$ cat config.mk
export PLATFORM = ihp-sg13g2
export DESIGN_NAME = pio_bus_sched
export DESIGN_NICKNAME = d
export VERILOG_FILES = /design/src/rtl/pio_pkg.sv /design/src/rtl/rr_arb8.sv /design/src/rtl/pio_bus_sched.sv
export SDC_FILE = /design/constraint.sdc
export NUM_CORES = 1
export LEC_CHECK = 0
export ABC_AREA = 1
export BUFFER_PORTS_ARGS = -buffer_cell sg13g2_buf_2
export CAP_MARGIN = 20
export CORE_AREA = 18 18 164 167
export DETAILED_ROUTE_END_ITERATION = 8
export DIE_AREA = 0 0 182 185
export PLACE_DENSITY = 0.88
export SYNTH_ARGS = -nofsm -noshare
export SYNTH_HDL_FRONTEND = slang
export SYNTH_SLANG_ARGS = --single-unit
$ cat constraint.sdc
create_clock -name clk -period 3.64 [get_ports clk]
set_clock_uncertainty 0.05 [all_clocks]
set_input_delay 0.728 -clock clk [delete_from_list [all_inputs] [get_ports clk]]
set_output_delay 0.728 -clock clk [all_outputs]
set_load 0.02 [all_outputs]
$ cat src/rtl/pio_pkg.sv
// Shared definitions for the pio host-bus scheduler: pio action codes,
// scheduler state encoding and the bus geometry.
package pio_pkg;

   localparam int PIO_NUM_SM = 4;
   localparam int PIO_DW     = 32;
   localparam int PIO_SLOTS  = 2 * PIO_NUM_SM;
   localparam int PIO_SLOT_W = $clog2(PIO_SLOTS);

   typedef enum logic [3:0] {
      ACT_NONE  = 4'd0,
      ACT_INSTR = 4'd1,
      ACT_PEND  = 4'd2,
      ACT_PULL  = 4'd3,
      ACT_PUSH  = 4'd4,
      ACT_GRPS  = 4'd5,
      ACT_EN    = 4'd6,
      ACT_DIV   = 4'd7,
      ACT_SIDES = 4'd8,
      ACT_IMM   = 4'd9,
      ACT_SHIFT = 4'd10
   } pio_action_t;

   typedef enum logic [1:0] {
      ST_IDLE   = 2'd0,
      ST_ISSUE  = 2'd1,
      ST_HOLD   = 2'd2,
      ST_SETTLE = 2'd3
   } sched_state_t;

   // FIFO actions are reserved for the TX/RX streams; config may not use them
   function automatic logic is_fifo_action(input logic [3:0] act);
      return (act == ACT_PUSH) || (act == ACT_PULL);
   endfunction

endpackage

$ cat src/rtl/rr_arb8.sv
// Eight-request round-robin picker. The search starts at ptr and wraps;
// the first asserted request wins. Purely combinational -- the caller owns
// the pointer register.
module rr_arb8
   import pio_pkg::*;
(
   input  logic [PIO_SLOTS-1:0]  req,
   input  logic [PIO_SLOT_W-1:0] ptr,
   output logic [PIO_SLOT_W-1:0] gnt_idx,
   output logic                  gnt_valid
);

   logic [PIO_SLOT_W-1:0] probe;

   // Walk from the farthest offset back to ptr so the nearest request wins
   always_comb begin
      gnt_valid = 1'b0;
      gnt_idx   = ptr;
      probe     = ptr;
      for (int i = PIO_SLOTS - 1; i >= 0; i--) begin
         probe = ptr + PIO_SLOT_W'(i);
         if (req[probe]) begin
            gnt_valid = 1'b1;
            gnt_idx   = probe;
         end
      end
   end

endmodule

$ cat src/rtl/pio_bus_sched.sv
// Sole driver of the pio action bus. Shares it between one config requester,
// four TX streams (PUSH into the TX FIFOs) and RX draining (PULL from the RX
// FIFOs into a single tagged output word). Every operation runs
// IDLE -> ISSUE -> HOLD -> SETTLE so pio sees a one-cycle action pulse, a
// held data phase and a settle cycle before the FIFO flags are trusted again.
module pio_bus_sched
   import pio_pkg::*;
#(
   parameter int NUM_SM = PIO_NUM_SM,
   parameter int DW     = PIO_DW
)
(
   input  logic                 clk,
   input  logic                 reset,

   input  logic                 cfg_valid,
   input  logic [3:0]           cfg_action,
   input  logic [1:0]           cfg_mindex,
   input  logic [4:0]           cfg_index,
   input  logic [DW-1:0]        cfg_din,
   output logic                 cfg_ready,
   output logic                 cfg_err,

   input  logic [NUM_SM-1:0]    tx_valid,
   input  logic [NUM_SM*DW-1:0] tx_data,
   output logic [NUM_SM-1:0]    tx_ready,

   output logic                 rx_valid,
   output logic [DW-1:0]        rx_data,
   output logic [1:0]           rx_sm,
   input  logic                 rx_ready,

   output logic                 busy,

   output logic [1:0]           pio_mindex,
   output logic [4:0]           pio_index,
   output logic [DW-1:0]        pio_din,
   output logic [3:0]           pio_action,
   input  logic [DW-1:0]        pio_dout,
   input  logic [NUM_SM-1:0]    pio_tx_full,
   input  logic [NUM_SM-1:0]    pio_rx_empty
);

   sched_state_t              state;
   logic [PIO_SLOT_W-1:0]     rr_ptr;
   logic                      op_is_rx;

   logic [PIO_SLOTS-1:0]      req;
   logic [PIO_SLOT_W-1:0]     gnt_idx;
   logic                      gnt_valid;
   logic                      in_idle;
   logic                      cfg_grant;
   logic                      rr_grant;
   logic [NUM_SM-1:0][DW-1:0] tx_words;

   assign tx_words = tx_data;

   // Slot j pushes machine j's TX word; slot NUM_SM+j pulls machine j's RX FIFO
   always_comb begin
      req = '0;
      for (int j = 0; j < NUM_SM; j++) begin
         req[j]          = tx_valid[j] & ~pio_tx_full[j];
         req[NUM_SM + j] = ~pio_rx_empty[j] & ~rx_valid;
      end
   end

   rr_arb8 u_arb (
      .req       (req),
      .ptr       (rr_ptr),
      .gnt_idx   (gnt_idx),
      .gnt_valid (gnt_valid)
   );

   assign in_idle   = (state == ST_IDLE) && !reset;
   assign cfg_grant = in_idle && cfg_valid;
   assign rr_grant  = in_idle && !cfg_valid && gnt_valid;
   assign cfg_ready = cfg_grant;
   assign busy      = (state != ST_IDLE);

   // The accepting ready pulses in the IDLE cycle so the word handshaked is
   // exactly the word latched onto the pio bus at the same edge
   always_comb begin
      tx_ready = '0;
      if (rr_grant && !gnt_idx[PIO_SLOT_W-1]) begin
         tx_ready[gnt_idx[1:0]] = 1'b1;
      end
   end

   // Operation sequencer: grants in IDLE, one-cycle action pulse in ISSUE,
   // RX capture at the end of HOLD, then a settle cycle before re-arbitrating
   always_ff @(posedge clk) begin
      if (reset) begin
         state      <= ST_IDLE;
         rr_ptr     <= '0;
         op_is_rx   <= 1'b0;
         pio_action <= ACT_NONE;
         pio_din    <= '0;
         pio_index  <= '0;
         pio_mindex <= '0;
         rx_valid   <= 1'b0;
         rx_data    <= '0;
         rx_sm      <= '0;
         cfg_err    <= 1'b0;
      end else begin
         if (rx_valid && rx_ready) begin
            rx_valid <= 1'b0;
         end

         case (state)
            ST_IDLE: begin
               if (cfg_valid) begin
                  state      <= ST_ISSUE;
                  op_is_rx   <= 1'b0;
                  pio_mindex <= cfg_mindex;
                  pio_index  <= cfg_index;
                  pio_din    <= cfg_din;
                  if (is_fifo_action(cfg_action)) begin
                     pio_action <= ACT_NONE;
                     cfg_err    <= 1'b1;
                  end else begin
                     pio_action <= cfg_action;
                  end
               end else if (gnt_valid) begin
                  state      <= ST_ISSUE;
                  rr_ptr     <= gnt_idx + PIO_SLOT_W'(1);
                  pio_mindex <= gnt_idx[1:0];
                  pio_index  <= '0;
                  if (gnt_idx[PIO_SLOT_W-1]) begin
                     op_is_rx   <= 1'b1;
                     pio_action <= ACT_PULL;
                     pio_din    <= '0;
                  end else begin
                     op_is_rx   <= 1'b0;
                     pio_action <= ACT_PUSH;
                     pio_din    <= tx_words[gnt_idx[1:0]];
                  end
               end
            end

            ST_ISSUE: begin
               pio_action <= ACT_NONE;
               state      <= ST_HOLD;
            end

            ST_HOLD: begin
               if (op_is_rx) begin
                  rx_valid <= 1'b1;
                  rx_data  <= pio_dout;
                  rx_sm    <= pio_mindex;
               end
               state <= ST_SETTLE;
            end

            default: begin
               state <= ST_IDLE;
            end
         endcase
      end
   end

endmodule

==> flow_metrics.tcl, run 1 <==
set metrics [dict create \
    crit_chain "xnor2_1, nand3_1, nand2_1, nor2_1, nor2_1, nand3_1, nand2_1, nand2_2, nand2_2, nand2_2, nand2_2, nand2_2, nand2_2, buf_1, nand2_1, nor3_1, buf_2" \
    ant_nets 0 \
    htree_num_levels 4 \
    cts_resized 0 \
    wl_metal2_um 15900 \
    crit_arrival_ns 2.51 \
    holdWs_ns 0.235 \
    clkLatencyLatePin_ns 0.29 \
    setup_viol 0 \
    place_ws_ns 0.488 \
    portBuffers 303 \
    grt_max_degree 17 \
    crit_path_max_fanout 8 \
    p_leak_nw 476 \
    syn_avg_cell_area_um2 12.8 \
    cts_root_buffer "buf_8" \
    die-area_um2 33700 \
    fin_crit_ns 3.29 \
    worst_setup_path_start_kind "flop" \
    synth_ff_type "dfrbpq_1" \
    firstDrtPassIters 4 \
    crit_top_cell "nand2_2" \
    ys_seq_area_frac 0.360 \
    drv_fanout 1 \
    n_fill_cell 1059 \
    violations "fanout limit" \
    drv_slew 0 \
    drtIter0Drc 393 \
    power_w 0.00468 \
    synth_cells 905 \
    grt_pass1_vias 7163 \
    route.metal4.wl_um 761 \
    antenna_found_initial 0 \
    slew_headroom 0.848 \
    fin_util 0.723 \
    area_delta_synth_final_pct 34.2 \
    layout-drive-gt1-share 0.317 \
    fin_nets 1555 \
    setup_tns_ns 0 \
    yosysWarnings 1 \
    num_antenna_cells 0 \
    path_class "reg -> out" \
    io_pins 304 \
    synth_cell_types 31 \
    cts_tree "built" \
    post_drt_wl_per_cell_um 23.8 \
    gp_congestion 0.621 \
    maxCapViolCount 0 \
    powerDensity_nw_per_um2 302 \
    hold_class "reg -> reg" \
    rsz0062_at_grt "false" \
    fp.coreArea_um2 21400 \
    clockBufferDepth 2 \
    route.metal3.wl_um 15300 \
    path_buf_inv 2 \
    vias 7058 \
    die_w_um 182 \
    cts_inserted_buffers 17 \
    ir_worst_vdd_v 0.00766 \
    fin_crit_sh 0.904 \
    ys_seq_elements 85 \
    crit_slowest_cell "xnor2_1" \
    outcome "complete, but fails checks" \
    post-dp-hpwl_um 26800 \
    dieHeight_um 185 \
    grt_overflow 0 \
    synth_area_um2 11600 \
    nWellTaps 0 \
    initial_utilization 0.539 \
    fmaxAchievable_ghz 0.304 \
    crit_path_end_kind "primary output" \
    fin_ws_ns 0.350 \
    wl_um 32000 \
    grt_pass1_wl_um 48100 \
    cp_top_family "simple AND/OR/NAND/NOR gates" \
    holdBufCountCts 0 \
    tightest_slew_ns 0.382 \
    multiInputGateArea_um2 5980 \
    worstPathRequired_ns 2.86 \
    viasPerCell 5.25 \
    fp-row-count 39 \
    post-cts-setup-buffers 0 \
    regArea_um2 4160 \
    cp_slowest_stage_delay_ns 0.37 \
    clkSinkCount 85 \
    hold_viol 0 \
    grt_usage 0.126 \
    route.detailed.drc 0 \
    cts.reportedPaths.clkPinSlew_ns 0.03 \
]
[power by group]
part / internal, W / total (W) / switching, W
logic: 0.000841 / 0.00224 / 0.00140
clock network: 0.000666 / 0.000977 / 0.000311
registers: 0.00141 / 0.00146 / 0.0000455
[layout by cell type, fill, tap and decap left out]
cell / synthesis / layout
xnor2_1: 4 / 4
dfrbpq_1: 85 / 85
inv_1: 99 / 110
a22oi_1: 2 / 2
nor2b_1: 16 / 16
nor2_1: 57 / 57
nor2_2: 6 / 6
nand3_1: 140 / 140
nor4_1: 1 / 1
a21o_1: 1 / 1
nand2b_1: 2 / 2
nand2_2: 15 / 15
tiehi: 1 / 85
a21oi_1: 83 / 83
buf_8: 11 / 1
buf_1: 27 / 85
inv_2: 2 / 2
inv_4: 1 / 1
o21ai_1: 84 / 84
nor3_1: 4 / 4
nor2b_2: 81 / 81
and3_1: 3 / 3
nand2_1: 149 / 149
buf_16: 3 / 16
a21oi_2: 2 / 2
nand3b_1: 1 / 1
nand4_1: 1 / 1
and2_1: 4 / 4
xor2_1: 1 / 1
buf_2: 6 / 303
[cell usage after synthesis, types with 13 or more instances]
cell      count  area share
nor2_1       57       0.036
nor2b_2      81       0.089
buf_4        13       0.016
o21ai_1      84       0.066
inv_1        99       0.047
nand3_1     140        0.11
dfrbpq_1     85        0.36
nor2b_1      16       0.013
buf_1        27       0.017
a21oi_1      83       0.065
nand2_1     149       0.094
nand2_2      15       0.014
[worst reg2reg max path, stage delays in order (launching register included)]
cell and delay [ns]:
dfrbpq_1 0.29, xnor2_1 0.37, nand3_1 0.24, nand2_1 0.08, nor2_1 0.05, nor2_1 0.08, nand3_1 0.11, nand2_1 0.07
nand2_2 0.05, nand2_2 0.04, nand2_2 0.04, nand2_2 0.04, nand2_2 0.05, nand2_2 0.08, buf_1 0.18, buf_1 0.17
buf_1 0.17, buf_1 0.15, buf_1 0.17, nand3_1 0.11, nand2_1 0.06, nor2_1 0.05, nor2b_2 0.05, nor2b_2 0.04
nor2b_2 0.04
[cell families after synthesis]
family / share of synthesized area
buffers and inverters: 0.121
xor gates and xnor gates: 0.00628
AOI/OAI and AO/OA: 0.137
and+or+nand+nor: 0.375
other: 0.000628
DFF: 0.360
[final cells by class]
cell class	count	share of cell area
clock inverter	11	0.00386
inverter	102	0.0364
tie	85	0.0398
multi-input combinational	657	0.386
clock buffer	17	0.0483
sequential	85	0.269
timing repair buffer	388	0.217
[per-layer routing]
metal / vias to the layer above / part of all wire / track usage
Metal3: 156 / 0.48 / 0.212
Metal5: - / 0.0011 / 0
Metal4: 4 / 0.024 / 0.000957
Metal1: 3776 / - / -
Metal2: 3122 / 0.50 / 0.300
[state kept, by name (all words and copies together), names as in the netlist]
| name | cells |
|---|---|
| cfg_err | 1 |
| op_is_rx | 1 |
| pio_action | 4 |
| pio_din | 32 |
| pio_index | 5 |
| pio_mindex | 2 |
| rr_ptr | 3 |
| rx_data | 32 |
| rx_sm | 2 |
| rx_valid | 1 |
| state | 2 |
[path summary, 6_finish.rpt]
path,depth (start not counted),startpoint,slack [ns],endpoint
max,17,rr_ptr[0],0.35,tx_ready[3]
min,2,rx_data[23],0.24,rx_data[23]
max reg2reg,24,rr_ptr[0],0.66,pio_din[12]
min reg2reg,2,rx_data[23],0.24,rx_data[23]
[through the flow]
stage / cell area [um^2] / std cells
5_1_grt: 15500 / 1345
3_5_place_dp: 14700 / 1317
3_3_place_gp: 14700 / 1317
6_report: 15500 / 1345
2_1_floorplan: 12200 / 989
4_1_cts: 15500 / 1345
(Power assumes the default switching activity.)
==> run 2: changes to the inputs <==
--- a/config.mk
+++ b/config.mk
@@ -9,6 +9,7 @@
 export BUFFER_PORTS_ARGS = -buffer_cell sg13g2_buf_2
 export CAP_MARGIN = 20
 export CORE_AREA = 18 18 164 167
+export CTS_BUF_LIST = sg13g2_buf_8
 export DETAILED_ROUTE_END_ITERATION = 8
 export DIE_AREA = 0 0 182 185
 export PLACE_DENSITY = 0.88
==> flow_metrics.tcl, run 2 (synthesized netlist as in run 1, its figures left out) <==
set metrics [dict create \
    maxCapViolCount 0 \
    place_inst 1317 \
    ir_worst_vdd_v 0.00566 \
    post-cts-setup-buffers 0 \
    drtIter0Drc 371 \
    holdPathStages 2 \
    holdBufCountCts 0 \
    viasPerCell 5.22 \
    grt_pass1_vias 7157 \
    r2r_setup_slack_ns 0.65 \
    post_drt_wl_per_cell_um 23.5 \
    area_delta_synth_final_pct 31.2 \
    grt_max_degree 17 \
    antenna_found_initial 0 \
    wl_um 31600 \
    fin_nets 1555 \
    nWellTaps 0 \
    final_common_cell "buf_2" \
    violations "fanout limit" \
    drv_slew 0 \
    die_w_um 182 \
    route.detailed.drc 0 \
    ant_nets 0 \
    route.metal3.wl_um 15300 \
    firstDrtPassIters 4 \
    min-delay-start "rx_data[23]" \
    fin_crit_sh 0.878 \
    die-area_um2 33700 \
    n_fill_cell 1099 \
    setup_viol 0 \
    cts_tree "built" \
    grt_pass1_wl_um 47700 \
    tightest_slew_ns 0.381 \
    grt_usage 0.124 \
    rr_startpoint "rr_ptr[0]" \
    fp.coreArea_um2 21400 \
    layout-drive-gt1-share 0.317 \
    outcome "complete, but fails checks" \
    rsz0062_at_grt "false" \
    dieHeight_um 185 \
    io_pins 304 \
    grt_overflow 0 \
    cts_resized 0 \
    gp_congestion 0.621 \
    cts.reportedPaths.clkPinSlew_ns 0.03 \
    r2r-end "pio_din[12]" \
    route.metal4.wl_um 719 \
    place_ws_ns 0.488 \
    cts_inserted_buffers 17 \
    htree_num_levels 4 \
    fin_crit_ns 3.19 \
    hold_class "reg -> reg" \
    cts_root_buffer "buf_8" \
    fmaxAchievable_ghz 0.313 \
    initial_utilization 0.539 \
    holdWs_ns 0.235 \
    vias 7023 \
    design_area_um2 15200 \
    hold_viol 0 \
    drv_fanout 1 \
    clkSinkCount 85 \
    reg_top3 "pio_din x32, rx_data x32, pio_index x5" \
    slew_headroom 0.848 \
    fin_ws_ns 0.446 \
    worstHoldEndpoint "rx_data[23]" \
    reg2regPathDepth 24 \
    crit_arrival_ns 2.42 \
    post-dp-hpwl_um 26800 \
    worst_setup_path_start_kind "flop" \
    crit_path_max_fanout 8 \
    layout_common_cells "303 x buf_2, 149 x nand2_1, 140 x nand3_1" \
    p_leak_nw 483 \
    num_antenna_cells 0 \
    setup_tns_ns 0 \
    worstPathRequired_ns 2.86 \
    crit_path_end_kind "primary output" \
    clockBufferDepth 2 \
    fp-row-count 39 \
    final_cells 1345 \
    place_area_um2 14700 \
    critPathLaunch "rr_ptr[0]" \
    path_class "reg -> out" \
    powerDensity_nw_per_um2 284 \
    portBuffers 303 \
    clkLatencyLatePin_ns 0.22 \
    wl_metal2_um 15600 \
]
[run 2: report_power, final]
group	total, W	internal (W)	switching, W
sequential	0.00146	0.00141	0.0000461
combinational	0.00224	0.000841	0.00140
clock	0.000605	0.000349	0.000255
[run 2: cell type report]
type	instances	area, um^2	share of cell area
inverter	102	564	0.0372
multi-input combinational	657	5980	0.395
sequential	85	4160	0.275
tie	85	617	0.0407
timing repair buffer	388	3370	0.222
clock inverter	11	59.9	0.00395
clock buffer	17	401	0.0265
[run 2: routing by layer]
metal,share of wire,track usage,vias to the layer above
Metal5,0.00054,0,-
Metal4,0.023,0.00123,4
Metal3,0.48,0.213,150
Metal2,0.49,0.290,3091
Metal1,-,-,3778
[run 2: through the flow]
step / power (W) / utilization
2_1_floorplan: 0.00341 / -
3_3_place_gp: 0.00362 / 0.685
3_5_place_dp: 0.00367 / 0.685
4_1_cts: 0.00429 / 0.707
5_1_grt: 0.00459 / 0.707
6_report: 0.00430 / 0.707
[run 2: how the worst max path moves through the flow]
stage          cells after the start  slack [ns]           to
3_3_place_gp                      18        0.61  tx_ready[3]
6_report                          17        0.45  tx_ready[3]
5_1_grt                           17        0.17  tx_ready[3]
3_5_place_dp                      25        0.49  pio_din[12]
4_1_cts                           17        0.47  tx_ready[3]
2_1_floorplan                     16        0.81  tx_ready[0]
[run 2: worst max-delay path, stage by stage (launching register included)]
cell	delay, ns
dfrbpq_1	0.29
xnor2_1	0.37
nand3_1	0.25
nand2_1	0.08
nor2_1	0.05
nor2_1	0.08
nand3_1	0.11
nand2_1	0.07
nand2_2	0.05
nand2_2	0.04
nand2_2	0.04
nand2_2	0.04
nand2_2	0.05
nand2_2	0.08
buf_1	0.18
nand2_1	0.12
nor3_1	0.13
buf_2	0.14
==> run 3: changes to the inputs <==
--- a/config.mk
+++ b/config.mk
@@ -6,7 +6,7 @@
 export NUM_CORES = 1
 export LEC_CHECK = 0
 export ABC_AREA = 1
-export BUFFER_PORTS_ARGS = -buffer_cell sg13g2_buf_2
+export BUFFER_PORTS_ARGS = -buffer_cell sg13g2_buf_4
 export CAP_MARGIN = 20
 export CORE_AREA = 18 18 164 167
 export CTS_BUF_LIST = sg13g2_buf_8
==> flow_metrics.tcl, run 3 (synthesized netlist as in run 1, its figures left out) <==
set metrics [dict create \
    outcome "complete, but fails checks" \
    violations "fanout limit" \
    route.detailed.drc 0 \
    critPathLaunch "rr_ptr[1]" \
    dieHeight_um 185 \
    rr_startpoint "rr_ptr[1]" \
    rsz0062_at_grt "false" \
    route.metal4.wl_um 853 \
    worst_setup_path_start_kind "flop" \
    final_common_cell "buf_4" \
    fp-row-count 39 \
    cts_tree "built" \
    gp_congestion 0.625 \
    min-delay-start "rx_data[13]" \
    grt_overflow 0 \
    clkLatencyLatePin_ns 0.23 \
    tightest_slew_ns 0.382 \
    r2r-end "pio_din[9]" \
    drtIter0Drc 430 \
    cts.reportedPaths.clkPinSlew_ns 0.03 \
    worstPathRequired_ns 2.86 \
    reg_top3 "pio_din x32, rx_data x32, pio_index x5" \
    grt_pass1_vias 7128 \
    r2r_setup_slack_ns 0.66 \
    crit_path_end_kind "primary output" \
    drv_fanout 1 \
    htree_num_levels 4 \
    powerDensity_nw_per_um2 259 \
    post-dp-hpwl_um 27900 \
    maxCapViolCount 0 \
    io_pins 304 \
    setup_tns_ns 0 \
    holdWs_ns 0.239 \
    holdBufCountCts 0 \
    crit_path_max_fanout 8 \
    clockBufferDepth 2 \
    cts_root_buffer "buf_8" \
    fmaxAchievable_ghz 0.312 \
    fin_util 0.783 \
    hold_class "reg -> reg" \
    reg2regPathDepth 25 \
    hold_viol 0 \
    slew_headroom 0.848 \
    p_leak_nw 425 \
    wl_um 32400 \
    grt_usage 0.129 \
    wl_metal2_um 16000 \
    worstHoldEndpoint "rx_data[13]" \
    fp.coreArea_um2 21400 \
    num_antenna_cells 0 \
    ir_worst_vdd_v 0.00633 \
    cts_resized 0 \
    area_delta_synth_final_pct 45.3 \
    n_fill_cell 988 \
    setup_viol 0 \
    antenna_found_initial 0 \
    firstDrtPassIters 4 \
    die-area_um2 33700 \
    route.metal3.wl_um 15600 \
    fin_nets 1552 \
    clkSinkCount 85 \
    die_w_um 182 \
    drv_slew 0 \
    cts_inserted_buffers 17 \
    portBuffers 303 \
    initial_utilization 0.539 \
    nWellTaps 0 \
    layout-drive-gt1-share 0.318 \
    layout_common_cells "303 x buf_4, 149 x nand2_1, 140 x nand3_1" \
    grt_max_degree 17 \
    post-cts-setup-buffers 0 \
    crit_arrival_ns 2.42 \
    fin_crit_sh 0.880 \
    path_class "reg -> out" \
    grt_pass1_wl_um 49100 \
    post_drt_wl_per_cell_um 24.2 \
    viasPerCell 5.24 \
    ant_nets 0 \
    vias 7033 \
    holdPathStages 2 \
    fin_crit_ns 3.20 \
]
[run 3: cell count changes in the layout (fill, tap and decap cells not counted)]
cell / change
buf_2: -303
buf_4: +303
buf_1: -3
[run 3: worst max-delay path by stage]
| stage | endpoint | slack (ns) | cells after the start |
|---|---|---|---|
| finish | tx_ready[1] | 0.44 | 16 |
| global route | tx_ready[1] | 0.17 | 16 |
| CTS | tx_ready[1] | 0.45 | 16 |
| detailed placement | pio_din[6] | 0.61 | 25 |
| global placement | tx_ready[1] | 0.65 | 17 |
| floorplan | tx_ready[0] | 0.81 | 16 |
[run 3: per-stage QoR]
stage / total power, W / cells / area (um^2) / worst slack, ns
3_5_place_dp: 0.00374 / 1314 / 16300 / 0.606
4_1_cts: 0.00435 / 1342 / 16800 / 0.446
3_3_place_gp: 0.00370 / 1314 / 16300 / 0.650
2_1_floorplan: 0.00341 / 989 / 12200 / 0.813
6_report: 0.00435 / 1342 / 16800 / 0.439
5_1_grt: 0.00466 / 1342 / 16800 / 0.172
[run 3: layer usage]
layer / part of all wire / GRT usage / up-vias
Metal1: - / - / 3769
Metal2: 0.49 / 0.311 / 3077
Metal3: 0.48 / 0.217 / 183
Metal4: 0.026 / 0.000274 / 4
Metal5: 0.00077 / 0 / -
[run 3: final cells by class]
class / instances / area [um^2] / area share
Clock inverter: 11 / 59.9 / 0.00357
Sequential cell: 85 / 4160 / 0.248
Timing Repair Buffer: 385 / 4990 / 0.298
Inverter: 102 / 564 / 0.0336
Clock buffer: 17 / 401 / 0.0239
Tie cell: 85 / 617 / 0.0368
Multi-Input combinational cell: 657 / 5980 / 0.356
[run 3: worst max-delay path, cell delays in order, from the launching register on]
cell	delay, ns
dfrbpq_1	0.22
buf_1	0.19
xnor2_1	0.36
nand3_1	0.22
nand3_1	0.11
o21ai_1	0.13
nor2_2	0.10
nand2_1	0.08
nand2_2	0.04
nand2_2	0.05
nand2_2	0.04
nand2_2	0.06
nand2_2	0.04
nand2_2	0.11
nor2_2	0.19
and2_1	0.16
buf_4	0.11
[run 3: power breakdown]
| group | total, W | switching [W] | internal [W] |
|---|---|---|---|
| clock network | 0.000602 | 0.000252 | 0.000349 |
| logic | 0.00229 | 0.00137 | 0.000922 |
| registers | 0.00146 | 0.0000465 | 0.00141 |
